The PDK used here is IHP SG13G2 with a modified .lib file: the timing, capacitance and power values were changed, while the .lef, .gds and wire RC files are unchanged. All results below are for the modified .lib, and differ from what the original PDK gives.

===== src/rtl/ram_block_mover_if.sv =====
// Control and RAM-port signal bundle for ram_block_mover; master is the mover side,
// slave is the sequencer/RAM side.
interface ram_block_mover_if #(
  parameter int CAddrLen = 11,
  parameter int CDataLen = 8
);
  logic                AStart;
  logic [1:0]          AMode;
  logic [CAddrLen-1:0] ASrc;
  logic [CAddrLen-1:0] ADst;
  logic [CAddrLen:0]   ALen;
  logic [CDataLen-1:0] AFill;
  logic                AAbort;
  logic                ABusy;
  logic                ADone;
  logic [CAddrLen:0]   ACount;
  logic [CAddrLen-1:0] AAddrRd;
  logic                ARdEn;
  logic [CDataLen-1:0] AMisoRd;
  logic [CAddrLen-1:0] AAddrWr;
  logic [CDataLen-1:0] AMosiWr;
  logic                AWrEn;

  modport master (
    input  AStart, AMode, ASrc, ADst, ALen, AFill, AAbort, AMisoRd,
    output ABusy, ADone, ACount, AAddrRd, ARdEn, AAddrWr, AMosiWr, AWrEn
  );

  modport slave (
    output AStart, AMode, ASrc, ADst, ALen, AFill, AAbort, AMisoRd,
    input  ABusy, ADone, ACount, AAddrRd, ARdEn, AAddrWr, AMosiWr, AWrEn
  );
endinterface


===== src/rtl/ram_block_mover.sv =====
// RAM block copy (asc/desc) and constant fill, 1 word/cycle; copy of N words finishes in
// N+2 cycles, fill in N+1. No backpressure: the RAM accepts a read and a write every cycle.
module ram_block_mover #(
  parameter int CAddrLen = 11,
  parameter int CDataLen = 8
) (
  input logic              AClk,
  input logic              AResetN,
  ram_block_mover_if.master Bus
);
  typedef enum logic [1:0] {Idle, Run, Drain, Done} state_t;

  localparam logic [1:0]          CModeAsc  = 2'b00;
  localparam logic [1:0]          CModeDesc = 2'b01;
  localparam logic [1:0]          CModeFill = 2'b10;
  localparam logic [1:0]          CModeRsvd = 2'b11;
  localparam logic [CAddrLen:0]   CMaxLen   = {1'b1, {CAddrLen{1'b0}}};
  localparam logic [CAddrLen:0]   CCntOne   = {{CAddrLen{1'b0}}, 1'b1};
  localparam logic [CAddrLen-1:0] CPtrOne   = {{(CAddrLen-1){1'b0}}, 1'b1};

  state_t              state_q;
  logic [1:0]          mode_q;
  logic [CDataLen-1:0] fill_q;
  logic [CAddrLen-1:0] rd_ptr_q, wr_ptr_q;
  logic [CAddrLen:0]   left_q, count_q;
  logic                rd_en_q, wr_en_q, busy_q, done_q;

  logic [CAddrLen:0]   len_d;
  logic [CAddrLen-1:0] rd_ptr_d, wr_ptr_d;
  logic                last_d;

  always_comb begin
    len_d    = (Bus.ALen > CMaxLen) ? CMaxLen : Bus.ALen;
    rd_ptr_d = (mode_q == CModeDesc) ? rd_ptr_q - CPtrOne : rd_ptr_q + CPtrOne;
    wr_ptr_d = (mode_q == CModeDesc) ? wr_ptr_q - CPtrOne : wr_ptr_q + CPtrOne;
    last_d   = (left_q == CCntOne) || Bus.AAbort;
  end

  always_ff @(posedge AClk or negedge AResetN) begin
    if (!AResetN) begin
      state_q  <= Idle;
      mode_q   <= '0;
      fill_q   <= '0;
      rd_ptr_q <= '0;
      wr_ptr_q <= '0;
      left_q   <= '0;
      count_q  <= '0;
      rd_en_q  <= 1'b0;
      wr_en_q  <= 1'b0;
      busy_q   <= 1'b0;
      done_q   <= 1'b0;
    end else begin
      case (state_q)
        Idle: begin
          done_q <= 1'b0;
          if (Bus.AStart) begin
            mode_q   <= Bus.AMode;
            fill_q   <= Bus.AFill;
            rd_ptr_q <= Bus.ASrc;
            wr_ptr_q <= Bus.ADst;
            left_q   <= len_d;
            count_q  <= '0;
            if (len_d == '0 || Bus.AMode == CModeRsvd) begin
              done_q  <= 1'b1;
              state_q <= Done;
            end else begin
              busy_q  <= 1'b1;
              state_q <= Run;
              if (Bus.AMode == CModeFill) wr_en_q <= 1'b1;
              else                        rd_en_q <= 1'b1;
            end
          end
        end
        Run: begin
          left_q <= left_q - CCntOne;
          if (mode_q == CModeFill) begin
            count_q  <= count_q + CCntOne;
            wr_ptr_q <= wr_ptr_q + CPtrOne;
            if (last_d) begin
              wr_en_q <= 1'b0;
              busy_q  <= 1'b0;
              done_q  <= 1'b1;
              state_q <= Done;
            end
          end else begin
            // Each issued read becomes the pending write of the next cycle.
            wr_en_q <= rd_en_q;
            if (wr_en_q) begin
              count_q  <= count_q + CCntOne;
              wr_ptr_q <= wr_ptr_d;
            end
            if (last_d) begin
              rd_en_q <= 1'b0;
              state_q <= Drain;
            end else begin
              rd_ptr_q <= rd_ptr_d;
            end
          end
        end
        Drain: begin
          count_q  <= count_q + CCntOne;
          wr_ptr_q <= wr_ptr_d;
          wr_en_q  <= 1'b0;
          busy_q   <= 1'b0;
          done_q   <= 1'b1;
          state_q  <= Done;
        end
        Done: begin
          done_q  <= 1'b0;
          state_q <= Idle;
        end
        default: state_q <= Idle;
      endcase
    end
  end

  assign Bus.ABusy   = busy_q;
  assign Bus.ADone   = done_q;
  assign Bus.ACount  = count_q;
  assign Bus.AAddrRd = rd_ptr_q;
  assign Bus.ARdEn   = rd_en_q;
  assign Bus.AAddrWr = wr_ptr_q;
  assign Bus.AWrEn   = wr_en_q;
  // Copy data flows straight from the RAM read port into the write port.
  assign Bus.AMosiWr = !wr_en_q ? '0 : ((mode_q == CModeFill) ? fill_q : Bus.AMisoRd);
endmodule


===== src/flat_wrapper.sv =====
// flat-port wrapper written by rule: the top's interface ports become plain ports
module ram_block_mover_flat 
#(
  parameter int CAddrLen = 11,
  parameter int CDataLen = 8
)
  (AClk, AResetN, Bus_AStart, Bus_AMode, Bus_ASrc, Bus_ADst, Bus_ALen, Bus_AFill, Bus_AAbort, Bus_AMisoRd, Bus_ABusy, Bus_ADone, Bus_ACount, Bus_AAddrRd, Bus_ARdEn, Bus_AAddrWr, Bus_AMosiWr, Bus_AWrEn);
  ram_block_mover_if #(.CAddrLen(CAddrLen), .CDataLen(CDataLen)) Bus_i ();
  input logic AClk;
  input logic AResetN;
  input wire logic [$bits(Bus_i.AStart)-1:0] Bus_AStart;
  input wire logic [$bits(Bus_i.AMode)-1:0] Bus_AMode;
  input wire logic [$bits(Bus_i.ASrc)-1:0] Bus_ASrc;
  input wire logic [$bits(Bus_i.ADst)-1:0] Bus_ADst;
  input wire logic [$bits(Bus_i.ALen)-1:0] Bus_ALen;
  input wire logic [$bits(Bus_i.AFill)-1:0] Bus_AFill;
  input wire logic [$bits(Bus_i.AAbort)-1:0] Bus_AAbort;
  input wire logic [$bits(Bus_i.AMisoRd)-1:0] Bus_AMisoRd;
  output wire logic [$bits(Bus_i.ABusy)-1:0] Bus_ABusy;
  output wire logic [$bits(Bus_i.ADone)-1:0] Bus_ADone;
  output wire logic [$bits(Bus_i.ACount)-1:0] Bus_ACount;
  output wire logic [$bits(Bus_i.AAddrRd)-1:0] Bus_AAddrRd;
  output wire logic [$bits(Bus_i.ARdEn)-1:0] Bus_ARdEn;
  output wire logic [$bits(Bus_i.AAddrWr)-1:0] Bus_AAddrWr;
  output wire logic [$bits(Bus_i.AMosiWr)-1:0] Bus_AMosiWr;
  output wire logic [$bits(Bus_i.AWrEn)-1:0] Bus_AWrEn;
  assign Bus_i.AStart = Bus_AStart;
  assign Bus_i.AMode = Bus_AMode;
  assign Bus_i.ASrc = Bus_ASrc;
  assign Bus_i.ADst = Bus_ADst;
  assign Bus_i.ALen = Bus_ALen;
  assign Bus_i.AFill = Bus_AFill;
  assign Bus_i.AAbort = Bus_AAbort;
  assign Bus_i.AMisoRd = Bus_AMisoRd;
  assign Bus_ABusy = Bus_i.ABusy;
  assign Bus_ADone = Bus_i.ADone;
  assign Bus_ACount = Bus_i.ACount;
  assign Bus_AAddrRd = Bus_i.AAddrRd;
  assign Bus_ARdEn = Bus_i.ARdEn;
  assign Bus_AAddrWr = Bus_i.AAddrWr;
  assign Bus_AMosiWr = Bus_i.AMosiWr;
  assign Bus_AWrEn = Bus_i.AWrEn;
  ram_block_mover #(.CAddrLen(CAddrLen), .CDataLen(CDataLen)) u_core (.AClk(AClk), .AResetN(AResetN), .Bus(Bus_i));
endmodule

===== config.mk =====
export PLATFORM = ihp-sg13g2
export DESIGN_NAME = ram_block_mover_flat
export DESIGN_NICKNAME = d
export VERILOG_FILES = /design/src/rtl/ram_block_mover_if.sv /design/src/rtl/ram_block_mover.sv /design/src/flat_wrapper.sv
export SDC_FILE = /design/constraint.sdc
export NUM_CORES = 1
export LEC_CHECK = 0
export BUFFER_PORTS_ARGS = -buffer_cell sg13g2_buf_1
export CORE_ASPECT_RATIO = 0.75
export CORE_MARGIN = 24
export CORE_UTILIZATION = 45
export CTS_BUF_LIST = sg13g2_buf_16
export DETAILED_ROUTE_END_ITERATION = 10
export HOLD_SLACK_MARGIN = 0.1
export LIB_FILES = /design/modified/sg13g2_stdcell_typ_1p20V_25C.lib
export PLACE_DENSITY = 0.66
export SYNTH_ARGS = -nofsm -noshare
export SYNTH_HDL_FRONTEND = slang
export SYNTH_SLANG_ARGS = --single-unit

===== constraint.sdc =====
create_clock -name AClk -period 5.7 [get_ports AClk]
set_input_delay 1.71 -clock AClk [delete_from_list [all_inputs] [get_ports AClk]]
set_output_delay 1.71 -clock AClk [all_outputs]
set_load 0.01 [all_outputs]

===== ihp-sg13g2_excerpts/config.mk =====
# Excerpt of ihp-sg13g2/config.mk
# A value set with ?= is a default, which the design's own settings replace.
export DONT_USE_CELLS += \
sg13g2_lgcp_1 \
sg13g2_sighold \
sg13g2_slgcp_1 \
sg13g2_dfrbp_2
export MIN_ROUTING_LAYER    ?= Metal2
export MAX_ROUTING_LAYER    ?= Metal5

===== ihp-sg13g2_excerpts/tech.lef =====
# Excerpt of ihp-sg13g2/lef/sg13g2_tech.lef
LAYER Metal1
  TYPE ROUTING ;
  DIRECTION HORIZONTAL ;
  PITCH 0.42 ;
  WIDTH 0.16 ;
END Metal1
LAYER Metal2
  TYPE ROUTING ;
  DIRECTION VERTICAL ;
  PITCH 0.48 ;
  WIDTH 0.20 ;
END Metal2
LAYER Metal3
  TYPE ROUTING ;
  DIRECTION HORIZONTAL ;
  PITCH 0.42 ;
  WIDTH 0.20 ;
END Metal3
LAYER Metal4
  TYPE ROUTING ;
  DIRECTION VERTICAL ;
  PITCH 0.48 ;
  WIDTH 0.20 ;
END Metal4
LAYER Metal5
  TYPE ROUTING ;
  DIRECTION HORIZONTAL ;
  PITCH 0.42 ;
  WIDTH 0.20 ;
END Metal5
# Excerpt of ihp-sg13g2/lef/sg13g2_stdcell.lef
SITE CoreSite
  CLASS CORE ;
  SIZE 0.48 BY 3.78 ;
END CoreSite

===== ihp-sg13g2_excerpts/setRC.tcl =====
# Excerpt of ihp-sg13g2/setRC.tcl
# kohm/um and pF/um, for estimates until the routed wires are extracted.
set_layer_rc -layer Metal2 -resistance 2.53519E-03 -capacitance 1.69121E-04
set_layer_rc -layer Metal3 -resistance 1.54329E-03 -capacitance 1.82832E-04
set_layer_rc -layer Metal4 -resistance 6.31424E-04 -capacitance 1.66454E-04
set_layer_rc -layer Metal5 -resistance 6.84051E-04 -capacitance 8.57431E-05
set_wire_rc -signal -resistance 2.07259E-03 -capacitance 1.73072E-04
set_wire_rc -clock -resistance 2.48603E-03 -capacitance 1.44812E-04

===== ihp-sg13g2_excerpts/modified/cells.lib =====
/* modified .lib: these are not the original PDK's values */
/* Excerpt of the modified library that the flow read. Cells: for some kinds of gate, the type with
   the most instances after synthesis of run 1. Some cells of the worst setup path after synthesis
   of run 1 are included. Some of that path's arcs have their delay table, with only the index
   points near the path's slews and loads. The other tables are samples, cut to their first index
   points. Everything else is left out. */
/* /design/modified/sg13g2_stdcell_typ_1p20V_25C.lib (modified) */
library (sg13g2_stdcell_typ_1p20V_25C) {
  delay_model : table_lookup;
  capacitive_load_unit (1,pf);
  leakage_power_unit : "1pW";
  time_unit : "1ns";
  voltage_unit : "1V";
  nom_voltage : 1.2;
  power_lut_template (POWER_7x7ds1) {
    variable_1 : input_transition_time;
    variable_2 : total_output_net_capacitance;
  }
  lu_table_template (TIMING_DELAY_7x7ds1) {
    variable_1 : input_net_transition;
    variable_2 : total_output_net_capacitance;
  }
  power_lut_template (passive_POWER_7x1ds1) {
    variable_1 : input_transition_time;
  }
  cell (sg13g2_a21oi_1) {
    area : 9.072;
    cell_leakage_power : 160.268;
    pin (Y) {
      direction : "output";
      function : "!((A1*A2)+B1)";
      timing () {
        related_pin : "A2";
        timing_sense : negative_unate;
        timing_type : combinational;
        cell_rise (TIMING_DELAY_7x7ds1) {
          index_1 ("0.0966, 0.174, 0.3294");
          index_2 ("0.001, 0.0234, 0.039");
          values ( \
            "0.0989182, 0.261368, 0.369049", \
            "0.119162, 0.294496, 0.403214", \
            "0.145608, 0.352903, 0.468653" \
          );
        }
      }
    }
    pin (A1) {
      direction : "input";
      capacitance : 0.00316462;
    }
    pin (A2) {
      direction : "input";
      capacitance : 0.00320196;
    }
    pin (B1) {
      direction : "input";
      capacitance : 0.0030222;
    }
  }
  cell (sg13g2_and2_1) {
    area : 9.072;
    cell_leakage_power : 154.123;
    pin (X) {
      direction : "output";
      function : "(A*B)";
      timing () {
        related_pin : "A";
        timing_sense : positive_unate;
        timing_type : combinational;
        cell_rise (TIMING_DELAY_7x7ds1) {
          index_1 ("0.0186, 0.0966, 0.174");
          index_2 ("0.001, 0.0234, 0.039");
          values ( \
            "0.0702754, 0.143187, 0.189512", \
            "0.104396, 0.17834, 0.224584", \
            "0.126788, 0.201607, 0.248091" \
          );
        }
      }
    }
    pin (A) {
      direction : "input";
      capacitance : 0.00239001;
    }
    pin (B) {
      direction : "input";
      capacitance : 0.00238395;
    }
  }
  cell (sg13g2_buf_1) {
    area : 7.2576;
    cell_leakage_power : 134.587;
    pin (X) {
      direction : "output";
      function : "A";
      timing () {
        related_pin : "A";
        timing_sense : positive_unate;
        timing_type : combinational;
        cell_rise (TIMING_DELAY_7x7ds1) {
          index_1 ("0.0186, 0.0966, 0.174");
          index_2 ("0.001, 0.0234");
          values ( \
            "0.0849885, 0.197189", \
            "0.141886, 0.25518", \
            "0.177477, 0.292032" \
          );
        }
      }
    }
    pin (A) {
      direction : "input";
      capacitance : 0.00210495;
    }
  }
  cell (sg13g2_dfrbpq_1) {
    area : 48.9888;
    cell_leakage_power : 949.56;
    pin (Q) {
      direction : "output";
      function : "IQ";
      timing () {
        related_pin : "CLK";
        timing_sense : non_unate;
        timing_type : rising_edge;
        cell_rise (TIMING_DELAY_7x7ds1) {
          index_1 ("0.0186, 0.0966");
          index_2 ("0.001, 0.0234, 0.039");
          values ( \
            "0.212584, 0.301316, 0.360226", \
            "0.263681, 0.353195, 0.412262" \
          );
        }
      }
    }
    pin (CLK) {
      direction : "input";
      capacitance : 0.00376676;
      internal_power () {
        rise_power (passive_POWER_7x1ds1) {
          index_1 ("0.0186, 0.0966, 0.174");
          values ( \
            "0.00640714, 0.00618309, 0.0061984" \
          );
        }
      }
    }
    pin (D) {
      direction : "input";
      capacitance : 0.00193068;
    }
    pin (RESET_B) {
      direction : "input";
      capacitance : 0.00691786;
    }
    ff (IQ,IQN) {
      clear : "RESET_B'";
      clocked_on : "CLK";
      next_state : "D";
    }
  }
  cell (sg13g2_inv_1) {
    area : 5.4432;
    cell_leakage_power : 107.735;
    pin (Y) {
      direction : "output";
      function : "!(A)";
      timing () {
        related_pin : "A";
        timing_sense : negative_unate;
        timing_type : combinational;
        cell_rise (TIMING_DELAY_7x7ds1) {
          index_1 ("0.0186, 0.0966");
          index_2 ("0.001, 0.0234");
          values ( \
            "0.0396899, 0.163851", \
            "0.0768785, 0.245841" \
          );
        }
      }
    }
    pin (A) {
      direction : "input";
      capacitance : 0.0030395;
    }
  }
  cell (sg13g2_mux2_1) {
    area : 18.144;
    cell_leakage_power : 332.558;
    pin (X) {
      direction : "output";
      function : "(!S*A0)+(S*A1)";
      timing () {
        related_pin : "A0";
        timing_sense : positive_unate;
        timing_type : combinational;
        cell_rise (TIMING_DELAY_7x7ds1) {
          index_1 ("0.0186, 0.0966, 0.174");
          index_2 ("0.001, 0.0234");
          values ( \
            "0.106535, 0.201764", \
            "0.154424, 0.250102", \
            "0.187012, 0.283894" \
          );
        }
      }
    }
    pin (A0) {
      direction : "input";
      capacitance : 0.00339227;
    }
    pin (A1) {
      direction : "input";
      capacitance : 0.00351922;
    }
    pin (S) {
      direction : "input";
      capacitance : 0.00616138;
    }
  }
  cell (sg13g2_nand2_1) {
    area : 7.2576;
    cell_leakage_power : 128.368;
    pin (Y) {
      direction : "output";
      function : "!(A*B)";
      timing () {
        related_pin : "A";
        timing_sense : negative_unate;
        timing_type : combinational;
        cell_fall (TIMING_DELAY_7x7ds1) {
          index_1 ("0.0186, 0.0966");
          index_2 ("0.001, 0.0234");
          values ( \
            "0.0530628, 0.21849", \
            "0.0931589, 0.291454" \
          );
        }
      }
      internal_power () {
        related_pin : "B";
        rise_power (POWER_7x7ds1) {
          index_1 ("0.0186, 0.0966");
          index_2 ("0.001, 0.0234");
          values ( \
            "0.00145779, 0.00156805", \
            "0.00134379, 0.00146632" \
          );
        }
      }
    }
    pin (A) {
      direction : "input";
      capacitance : 0.00343426;
    }
    pin (B) {
      direction : "input";
      capacitance : 0.00354396;
    }
  }
  cell (sg13g2_nor2_1) {
    area : 7.2576;
    cell_leakage_power : 179.115;
    pin (Y) {
      direction : "output";
      function : "!(A+B)";
      timing () {
        related_pin : "A";
        timing_sense : negative_unate;
        timing_type : combinational;
        cell_rise (TIMING_DELAY_7x7ds1) {
          index_1 ("0.0186, 0.0966, 0.174");
          index_2 ("0.001, 0.0234");
          values ( \
            "0.0503375, 0.2075", \
            "0.0787327, 0.244848", \
            "0.0941616, 0.277435" \
          );
        }
      }
    }
    pin (A) {
      direction : "input";
      capacitance : 0.00319271;
    }
    pin (B) {
      direction : "input";
      capacitance : 0.00306501;
    }
  }
  cell (sg13g2_o21ai_1) {
    area : 9.072;
    cell_leakage_power : 136.771;
    pin (Y) {
      direction : "output";
      function : "!((A1+A2)*B1)";
      timing () {
        related_pin : "A1";
        timing_sense : negative_unate;
        timing_type : combinational;
        cell_rise (TIMING_DELAY_7x7ds1) {
          index_1 ("0.0186, 0.0966, 0.174");
          index_2 ("0.001, 0.0234, 0.039");
          values ( \
            "0.0755309, 0.252699, 0.374012", \
            "0.107744, 0.289316, 0.410949", \
            "0.128689, 0.320654, 0.442733" \
          );
        }
      }
      internal_power () {
        related_pin : "B1";
        rise_power (POWER_7x7ds1) {
          index_1 ("0.0186, 0.0966, 0.174");
          index_2 ("0.001, 0.0234");
          values ( \
            "0.000949377, 0.00123727", \
            "0.000863401, 0.00110496", \
            "0.000946523, 0.00102387" \
          );
        }
      }
    }
    pin (A1) {
      direction : "input";
      capacitance : 0.00354013;
    }
    pin (A2) {
      direction : "input";
      capacitance : 0.00350763;
    }
    pin (B1) {
      direction : "input";
      capacitance : 0.00337011;
    }
  }
  cell (sg13g2_or3_1) {
    area : 12.7008;
    cell_leakage_power : 157.281;
    pin (X) {
      direction : "output";
      function : "(A+B+C)";
      timing () {
        related_pin : "A";
        timing_sense : positive_unate;
        timing_type : combinational;
        cell_rise (TIMING_DELAY_7x7ds1) {
          index_1 ("0.0186, 0.0966, 0.174");
          index_2 ("0.001, 0.0234, 0.039");
          values ( \
            "0.0974802, 0.199617, 0.26562", \
            "0.159217, 0.26195, 0.327892", \
            "0.201191, 0.305573, 0.371457" \
          );
        }
      }
    }
    pin (A) {
      direction : "input";
      capacitance : 0.00230886;
    }
    pin (B) {
      direction : "input";
      capacitance : 0.00224959;
    }
    pin (C) {
      direction : "input";
      capacitance : 0.00213874;
    }
  }
  cell (sg13g2_xnor2_1) {
    area : 14.5152;
    cell_leakage_power : 282.412;
    pin (Y) {
      direction : "output";
      function : "!(A^B)";
      timing () {
        related_pin : "A";
        timing_sense : non_unate;
        timing_type : combinational;
        cell_rise (TIMING_DELAY_7x7ds1) {
          index_1 ("0.0186, 0.0966");
          index_2 ("0.001, 0.0234");
          values ( \
            "0.106072, 0.363509", \
            "0.159779, 0.426237" \
          );
        }
      }
    }
    pin (A) {
      direction : "input";
      capacitance : 0.00640884;
    }
    pin (B) {
      direction : "input";
      capacitance : 0.00580067;
    }
  }
}

# results with the modified .lib
The excerpt's cells in the synthesized netlist of run 1
cells by type
  cell type         count  total area (sq um)
  o21ai_1           63     571.5
  dfrbpq_1          62     3037.3
  nand2_1           49     355.6
  a21oi_1           39     353.8
  nor2_1            33     239.5
  buf_1             31     225.0
  inv_1             25     136.1
  mux2_1            14     254.0
  and2_1            14     127.0
  or3_1             6      76.2
  xnor2_1           3      43.5
  other types (21)  202    2176.3
  total             541    7595.9

Worst setup path after synthesis of run 1, arc by arc
OpenSTA, ideal clock, no wires.

launch
  path kind = input-to-output
  arrival at the input port = 1.7100 ns

arc by arc
  cell type  arc      edge in and out  slew at the input (ns)  output load (pF)  arc delay (ns)
  nand2_1    A -> Y   rise -> fall     0.0000                  0.0032            0.0586
  a21oi_1    A2 -> Y  fall -> rise     0.1061                  0.0100            0.1673

at the end point
  arrival = 1.9360 ns
  data required time = 3.9900 ns
  path slack = 2.0540 ns

# results with the modified .lib
==> flow_metrics.py, run 1 <==
metrics = {
    "outcome": {
        "outcome": "finished with violations",
        "violations": "fanout limit",
    },
    "timing": {
        "drv_fanout": 1,
        "final.setup_skew_ns": 0.00664,
        "finalMaxSlewViolations": 0,
        "fin_crit_sh": 0.702,
        "finalSetupViolations": 0,
        "rsz0062_at_grt": "false",
        "setup_tns_ns": 0,
        "worst_pin_slew_ns": 0.688,
        "slew-limit-headroom": 0.725,
        "fmax_mhz": 250,
        "hold_viol_final": 0,
        "period_needed_ns": 4.00,
    },
    "critical_path": {
        "cp_max_fo": 7,
        "end_kind": "flip-flop",
        "worst_ep_arrival_time_ns": 4.20,
        "path_class": "primary input to flip-flop",
        "cp-start-kind": "primary input",
        "critPathRequiredTime_ns": 5.90,
    },
    "floorplanning": {
        "die_height_um": 161,
        "core_area_um2": 16400,
        "taps": 0,
        "io_pins": 102,
        "num_rows": 29,
        "start_util": 0.463,
        "fp.dieW_um": 198,
        "die_area_um2": 31800,
    },
    "clock_tree": {
        "h-tree-depth": 4,
        "hold_buffers": 0,
        "cts.clk_slew.worst_paths_ns": 0.05,
        "cts_setup_buffers": 0,
        "cts_resized": 0,
        "cts-root-buf": "buf_16",
        "clock_path_buffers": 2,
        "clk_latency_ns": 0.38,
        "cts_buffers": 17,
        "cts_tree": "done",
        "clock-sinks": 62,
    },
    "drt": {
        "wl_per_cell_um": 27.5,
        "drtPass1Iterations": 4,
        "vias_per_cell": 6.54,
        "drc": 0,
        "num_vias": 4280,
        "drtIter0Drc": 261,
        "routed_wl_um": 18000,
        "antenna_left": 0,
    },
    "hold_path": {
        "hold_path.class": "flip-flop to flip-flop",
    },
    "power_and_ir_drop": {
        "power_leakage_uw": 0.929,
        "power_uw": 2000,
        "ir_worst_vdd_uv": 2340,
        "powerDensity_nw_per_um2": 222,
    },
    "flow_run": {
        "drv_cap": 0,
    },
    "synth": {
        "synth_ff_type": "dfrbpq_1",
        "ys_ff_latch": 62,
        "synth_nets": 597,
        "ys_seq_area_frac": 0.400,
        "synthCells": 541,
        "synth_area_um2": 7600,
        "ys_types": 32,
        "ys_warn_count": 1,
        "syn_area_per_cell_um2": 14.0,
    },
    "place": {
        "dp.final_hpwl_um": 14200,
        "port_buffers": 101,
        "postPlaceCellArea_um2": 8200,
        "place.gp.congestion": 0.580,
    },
    "grt": {
        "grt_pass1_vias": 4378,
        "grt_max_degree": 17,
        "grt-ovfl-total": 0,
        "antenna_found_initial": 0,
        "grt_pass1_wl_um": 28400,
        "grtUsageTotal": 0.0764,
    },
    "final_layout": {
        "antenna_cells_inserted": 0,
        "stdcell_area_um2": 8980,
        "mostFrequentLayoutCells": "buf_1 (146), o21ai_1 (63), dfrbpq_1 (62)",
        "fillers": 947,
        "nets": 710,
        "area_delta_synth_final_pct": 18.2,
        "final_common_cell": "buf_1",
        "drive_gt1_frac": 0.0367,
    },
}
[cell type report]
type                       instances  area [um^2]  area share
multi-input combinational        401         3960       0.441
timing repair buffer             146         1060       0.118
inverter                          26          143      0.0160
sequential                        62         3040       0.338
clock buffer                      17          771      0.0858
clock inverter                     2         10.9     0.00121
[critical path, stage by stage]
cell,delay [ns]
buf_1,0.18
buf_1,0.32
nand2b_1,0.30
a221oi_1,0.54
buf_1,0.42
buf_1,0.33
nand4_1,0.25
a22oi_1,0.15
[sequential cells by signal, summed over array words and instances (netlist names)]
register	cells
u_core.mode_q	2
u_core.Bus.ARdEn	1
u_core.Bus.AWrEn	1
u_core.state_q	2
u_core.fill_q	8
u_core.Bus.ADone	1
u_core.Bus.ABusy	1
u_core.Bus.AAddrWr	11
u_core.Bus.AAddrRd	11
u_core.left_q	12
u_core.Bus.ACount	12
[through the flow]
step	std cells	hold WS, ns	utilization	setup WS, ns
CTS	654	0.441	0.547	1.73
floorplan	541	0.413	-	2.05
detailed placement	635	0.415	0.500	1.36
global placement	635	0.407	0.500	1.51
global route	654	0.475	0.547	1.47
finish	654	0.432	0.547	1.70
[final timing paths]
kind / from / slack, ns / to / cells after the start
min: u_core.Bus.ACount[11] / 0.43 / u_core.Bus.ACount[11] / 2
max: Bus_AStart / 1.70 / u_core.Bus.AAddrRd[8] / 8
min in group asynchronous: AResetN / 1.86 / u_core.Bus.AAddrWr[1] / 1
max reg2reg: u_core.mode_q[0] / 2.77 / u_core.Bus.AAddrRd[8] / 7
max in group asynchronous: AResetN / 2.72 / u_core.state_q[0] / 3
min reg2reg: u_core.Bus.ACount[11] / 0.43 / u_core.Bus.ACount[11] / 2
[cell families (layout without fill, tap and decap cells)]
kind of cell    Yosys count  in the layout  synth area share
buf+inv                  78            191            0.0788
compound gates          147            147             0.193
xor+xnor                  3              3           0.00573
mux                      14             14            0.0334
flops                    62             62             0.400
simple gates            237            237             0.289
[cells in the mapped netlist, types with 5 or more instances]
master	instances	area share
nand4_1	17	0.024
a21o_1	11	0.018
a22oi_1	25	0.036
nor4_1	10	0.014
buf_1	31	0.030
nor2b_1	8	0.0096
o21ai_1	63	0.075
nor2_1	33	0.032
buf_2	17	0.020
or3_1	6	0.010
mux2_1	14	0.033
nor3_1	22	0.026
a21oi_1	39	0.047
and2_1	14	0.017
or2_1	5	0.0060
inv_1	25	0.018
dfrbpq_1	62	0.40
nand2b_1	24	0.029
nand3_1	29	0.035
a221oi_1	9	0.017
nand2_1	49	0.047
[layer usage]
layer	vias up	global-route usage	wire (um)
Metal3	117	0.130	8750
Metal5	-	0	23
Metal2	1964	0.180	8730
Metal4	2	0.000278	462
Metal1	2197	-	-
[power by group]
part           total [uW]  switching [uW]  internal [uW]
clock                 549             176            372
sequential            626             139            487
combinational         820             564            256
No activity file was read; power rests on OpenSTA's default activity.
==> inputs of run 2 (changes only) <==
--- a/config.mk
+++ b/config.mk
@@ -5,6 +5,7 @@
 export SDC_FILE = /design/constraint.sdc
 export NUM_CORES = 1
 export LEC_CHECK = 0
+export ABC_AREA = 1
 export BUFFER_PORTS_ARGS = -buffer_cell sg13g2_buf_1
 export CORE_ASPECT_RATIO = 0.75
 export CORE_MARGIN = 24
@@ -13,7 +14,7 @@
 export DETAILED_ROUTE_END_ITERATION = 10
 export HOLD_SLACK_MARGIN = 0.1
 export LIB_FILES = /design/modified/sg13g2_stdcell_typ_1p20V_25C.lib
-export PLACE_DENSITY = 0.66
+export PLACE_DENSITY = 0.67
 export SYNTH_ARGS = -nofsm -noshare
 export SYNTH_HDL_FRONTEND = slang
 export SYNTH_SLANG_ARGS = --single-unit
==> constraint.sdc (replaced) <==
create_clock -name AClk -period 3.8 [get_ports AClk]
set_input_delay 1.14 -clock AClk [delete_from_list [all_inputs] [get_ports AClk]]
set_output_delay 1.14 -clock AClk [all_outputs]
set_load 0.01 [all_outputs]
# results with the modified .lib
==> flow_metrics.py, run 2 <==
metrics = {
    "outcome": {
        "outcome": "finished with violations",
        "violations": "fanout limit",
    },
    "final_layout": {
        "nets": 701,
        "utilization": 0.586,
        "final_common_cell": "buf_1",
        "area_delta_synth_final_pct": 24.3,
        "mostFrequentLayoutCells": "buf_1 (138), nor2_1 (75), inv_1 (67)",
        "antenna_cells_inserted": 0,
        "drive_gt1_frac": 0.0620,
    },
    "grt": {
        "grt-ovfl-total": 0,
        "grt_pass1_wl_um": 24800,
        "grt_pass1_vias": 3918,
        "grtUsageTotal": 0.0737,
        "antenna_found_initial": 0,
        "grt_max_degree": 17,
    },
    "synth": {
        "ys_seq_area_frac": 0.445,
        "synth_ff_type": "dfrbpq_1",
        "synth_nets": 562,
        "yosysMostFrequentCell": "nor2_1",
        "ys_warn_count": 1,
        "synthCells": 506,
        "syn_area_per_cell_um2": 13.5,
        "synth.top_cell.area_share": 0.445,
        "yosys.area.top_type": "dfrbpq_1",
        "synth_area_um2": 6830,
        "synthTopCellsByCount": "nor2_1 (75), inv_1 (65), o21ai_1 (64)",
        "ys_types": 29,
        "ys_top_cells_by_area": "dfrbpq_1 (44%), o21ai_1 (8.5%), nor2_1 (8.0%)",
        "ys_ff_latch": 62,
    },
    "floorplanning": {
        "die_height_um": 155,
        "taps": 0,
        "io_pins": 102,
        "num_rows": 27,
        "core_area_um2": 14500,
        "start_util": 0.471,
        "die_area_um2": 29400,
        "fp.dieW_um": 190,
    },
    "critical_path": {
        "cp-start-kind": "flip-flop",
        "worst_ep_arrival_time_ns": 2.18,
        "slowest_stage": "buf_1",
        "end_kind": "output pin",
        "crit_buf_inv": 4,
        "critPathRequiredTime_ns": 2.66,
        "critPathMaxStageDelay_ns": 0.34,
        "path_class": "flip-flop to output pin",
        "path_cells": "inv_1, nor2_1, buf_1, buf_1, o21ai_1, a21oi_1, buf_1",
        "cp_common_cell": "buf_1",
        "cpLargestDelayFamily": "buffers and inverters",
        "cp_max_fo": 8,
    },
    "place": {
        "port_buffers": 101,
        "dp.final_hpwl_um": 12900,
        "place.gp.congestion": 0.559,
        "dpl_worst_slack_ns": 0.364,
    },
    "timing": {
        "rsz0062_at_grt": "false",
        "drv_fanout": 1,
        "fmax_mhz": 301,
        "finalMaxSlewViolations": 0,
        "slew-limit-headroom": 0.801,
        "period_needed_ns": 3.32,
        "final.setup_skew_ns": 0.00578,
        "hold_viol_final": 0,
        "setup_tns_ns": 0,
        "worst_pin_slew_ns": 0.499,
        "fin_crit_sh": 0.875,
        "setup_ws_ns": 0.476,
        "finalSetupViolations": 0,
    },
    "clock_tree": {
        "cts_setup_buffers": 0,
        "cts_tree": "done",
        "clock_path_buffers": 2,
        "clock-sinks": 62,
        "cts-root-buf": "buf_16",
        "h-tree-depth": 4,
        "cts_resized": 0,
        "cts_buffers": 17,
        "clk_latency_ns": 0.38,
        "hold_buffers": 0,
        "cts.clk_slew.worst_paths_ns": 0.04,
    },
    "drt": {
        "routed_wl_um": 15800,
        "metal4_length_um": 442,
        "vias_per_cell": 5.81,
        "drc": 0,
        "dr.max_layer_used": "Metal5",
        "wl_metal3_um": 7690,
        "num_vias": 3747,
        "drtPass1Iterations": 5,
        "wl_metal2_um": 7620,
        "antenna_left": 0,
        "drtIter0Drc": 208,
        "wl_per_cell_um": 24.5,
    },
    "power_and_ir_drop": {
        "power_leakage_uw": 0.765,
        "ir_worst_vdd_uv": 7500,
        "powerDensity_nw_per_um2": 355,
    },
    "flow_run": {
        "drv_cap": 0,
    },
    "hold_path": {
        "hold_path.class": "flip-flop to flip-flop",
    },
}
==> run 2: cell types whose count changed after synthesis, sizes merged, moves of 7 or more <==
cell    delta
a21o       -8
a21oi     +16
a22oi     -10
and2       -8
buf       -32
inv       +44
mux2      -14
nand2b    -22
nand3     -20
nand4     -17
nor2      +47
nor2b      +8
nor4       -7
xnor2     +11
==> run 2: final timing paths <==
path | start | endpoint | slack, ns | cells past startpoint
max | u_core.mode_q[1] | Bus_AMosiWr[7] | 0.48 | 7
min reg2reg | u_core.Bus.ACount[3] | u_core.Bus.ACount[3] | 0.42 | 2
max reg2reg | u_core.mode_q[0] | u_core.Bus.AAddrRd[10] | 0.84 | 16
max in group asynchronous | AResetN | u_core.mode_q[1] | 1.67 | 3
min in group asynchronous | AResetN | u_core.Bus.ACount[2] | 1.35 | 1
min | u_core.Bus.ACount[3] | u_core.Bus.ACount[3] | 0.42 | 2
==> run 2: tightest hold or removal path, cell delays in order, from the launching register on <==
cell and delay [ns]:
dfrbpq_1 0.26, a21oi_1 0.06, nor2_1 0.05
==> run 2: routing by layer <==
layer / vias up / track usage
Metal1: 2001 / -
Metal5: - / 0
Metal4: 4 / 0
Metal2: 1670 / 0.172
Metal3: 72 / 0.128
==> run 2: report_power, final <==
group	total, uW	switching (uW)	internal [uW]
Sequential	874	138	737
Combinational	1330	923	402
Clock	816	258	557
Total	3020	1320	1700
==> run 2: kinds of logic after synthesis <==
| kind of cell | share of synthesized area |
|---|---|
| buffers and inverters | 0.0813 |
| XOR/XNOR | 0.0404 |
| AO/OA/AOI/OAI | 0.196 |
| AND/OR/NAND/NOR | 0.238 |
| flip-flops | 0.445 |
==> run 2: per-stage QoR <==
| step | hold WS [ns] | instances | power [uW] | area (um^2) |
|---|---|---|---|---|
| detailed placement | 0.410 | 626 | 2200 | 7710 |
| CTS | 0.431 | 645 | 3040 | 8490 |
| floorplan | 0.415 | 506 | 1780 | 6830 |
| finish | 0.423 | 645 | 3020 | 8490 |
| global placement | 0.409 | 626 | 2160 | 7710 |
| global route | 0.444 | 645 | 3270 | 8490 |
==> run 2: final cells by class <==
class / instances / area, um^2
fillers: 808 / 6010
multi-input cells: 354 / 3240
flip-flops and latches: 62 / 3040
repair buffers: 140 / 1030
clock buffers: 17 / 771
inverters: 70 / 401
clock inverters: 2 / 10.9
==> inputs of run 3 (changes only) <==
--- a/config.mk
+++ b/config.mk
@@ -15,6 +15,7 @@
 export HOLD_SLACK_MARGIN = 0.1
 export LIB_FILES = /design/modified/sg13g2_stdcell_typ_1p20V_25C.lib
 export PLACE_DENSITY = 0.67
+export RECOVER_POWER = 100
 export SYNTH_ARGS = -nofsm -noshare
 export SYNTH_HDL_FRONTEND = slang
 export SYNTH_SLANG_ARGS = --single-unit
# results with the modified .lib
==> flow_metrics.py, run 3 (synthesized netlist as in run 2, its figures left out) <==
metrics = {
    "outcome": {
        "outcome": "finished with violations",
        "violations": "fanout limit",
    },
    "critical_path": {
        "cp_max_fo": 7,
        "worst_ep_arrival_time_ns": 3.59,
        "crit_buf_inv": 4,
        "critPathMaxStageDelay_ns": 0.31,
        "critPathRequiredTime_ns": 4.00,
        "cp_common_cell": "nor2_1",
        "path_cells": "buf_1, inv_1, nor2_1, nor2_1, nor2_1, nand3_1, inv_1, nand2_1, nor2b_2, nand2_1, nor2b_2, nand2_2, inv_2, nor2_1, nor3_2",
        "cpLargestDelayFamily": "simple AND/OR/NAND/NOR gates",
        "end_kind": "flip-flop",
        "path_class": "primary input to flip-flop",
        "cp-start-kind": "primary input",
        "slowest_stage": "nor2_1",
    },
    "timing": {
        "setup_tns_ns": 0,
        "finalSetupViolations": 0,
        "period_needed_ns": 3.39,
        "rsz0062_at_grt": "false",
        "finalMaxSlewViolations": 0,
        "fin_crit_sh": 0.891,
        "setup_ws_ns": 0.413,
        "hold_viol_final": 0,
        "fmax_mhz": 295,
        "worst_pin_slew_ns": 0.529,
        "final.setup_skew_ns": 0.00421,
        "drv_fanout": 1,
        "slew-limit-headroom": 0.789,
    },
    "grt": {
        "grt-ovfl-total": 0,
        "grt_pass1_wl_um": 24800,
        "grt_pass1_vias": 3918,
        "antenna_found_initial": 0,
        "grt_max_degree": 17,
        "grtUsageTotal": 0.0737,
    },
    "floorplanning": {
        "taps": 0,
        "start_util": 0.471,
        "fp.dieW_um": 190,
        "die_height_um": 155,
        "num_rows": 27,
        "die_area_um2": 29400,
        "io_pins": 102,
        "core_area_um2": 14500,
    },
    "drt": {
        "num_vias": 3767,
        "antenna_left": 0,
        "routed_wl_um": 15700,
        "wl_per_cell_um": 24.4,
        "drc": 0,
        "vias_per_cell": 5.84,
        "drtPass1Iterations": 4,
        "drtIter0Drc": 193,
    },
    "power_and_ir_drop": {
        "seqPwrFrac": 0.290,
        "power_switching_share": 0.438,
        "combPwrFrac": 0.439,
        "powerDensity_nw_per_um2": 357,
        "switchingPower_uw": 1320,
        "ir_worst_vdd_uv": 4490,
        "p_int_uw": 1690,
        "power_frac_clock": 0.271,
        "power_leakage_uw": 0.767,
    },
    "place": {
        "port_buffers": 101,
        "dp.final_hpwl_um": 12900,
        "place.gp.congestion": 0.559,
        "dpl_worst_slack_ns": 0.364,
    },
    "hold_path": {
        "hold_path.class": "flip-flop to flip-flop",
    },
    "final_layout": {
        "utilization": 0.582,
        "final_common_cell": "buf_1",
        "antenna_cells_inserted": 0,
        "area_delta_synth_final_pct": 23.6,
        "drive_gt1_frac": 0.0481,
        "fillers": 813,
        "mostFrequentLayoutCells": "buf_1 (140), nor2_1 (76), inv_1 (68)",
        "nets": 701,
    },
    "clock_tree": {
        "cts_tree": "done",
        "hold_buffers": 0,
        "clock_path_buffers": 2,
        "clk_latency_ns": 0.38,
        "cts-root-buf": "buf_16",
        "cts_resized": 0,
        "cts.clk_slew.worst_paths_ns": 0.05,
        "cts_buffers": 17,
        "clock-sinks": 62,
        "h-tree-depth": 4,
        "cts_setup_buffers": 0,
    },
    "flow_run": {
        "drv_cap": 0,
    },
}
## run 3: routing by layer
metal	up-vias	global-route usage	wire length, um
Metal1	2002	-	-
Metal2	1694	0.172	7700
Metal3	71	0.128	7680
Metal4	0	0	333
Metal5	-	0	0
## run 3: layout make-up
cell class	instances	area (um^2)	share of cell area
sequential	62	3040	0.360
timing repair buffer	140	1020	0.120
inverter	70	399	0.0473
clock inverter	2	10.9	0.00129
multi-input combinational	354	3210	0.380
clock buffer	17	771	0.0913
## run 3: final timing paths
path / endpoint / from / cells past startpoint / slack (ns)
min: u_core.Bus.ACount[3] / u_core.Bus.ACount[3] / 2 / 0.42
max: u_core.Bus.ACount[11] / Bus_AStart / 15 / 0.41
min in group asynchronous: u_core.Bus.ACount[2] / AResetN / 1 / 1.31
max in group asynchronous: u_core.Bus.AAddrRd[2] / AResetN / 3 / 1.37
max reg2reg: u_core.Bus.AAddrRd[10] / u_core.mode_q[0] / 16 / 0.62
min reg2reg: u_core.Bus.ACount[3] / u_core.Bus.ACount[3] / 2 / 0.42
## run 3: worst min-delay path, stage by stage, from the launching register on
cell and delay (ns):
dfrbpq_1 0.26, a21oi_1 0.06, nor2_1 0.05
## run 3: stage by stage
step | hold slack (ns) | power (uW) | instance area, um^2 | cells
4_1_cts | 0.431 | 3040 | 8490 | 645
5_1_grt | 0.444 | 3270 | 8440 | 645
6_report | 0.422 | 3010 | 8440 | 645
3_5_place_dp | 0.410 | 2200 | 7710 | 626
2_1_floorplan | 0.415 | 1780 | 6830 | 506
3_3_place_gp | 0.409 | 2160 | 7710 | 626
## run 3: power by group through the flow
stage	Clock, uW	Sequential, uW	Combinational (uW)
after floorplan	0	876	907
after global placement	0	877	1280
after detailed placement	0	884	1320
after CTS	829	877	1330
after global routing	856	905	1510
final	816	875	1320
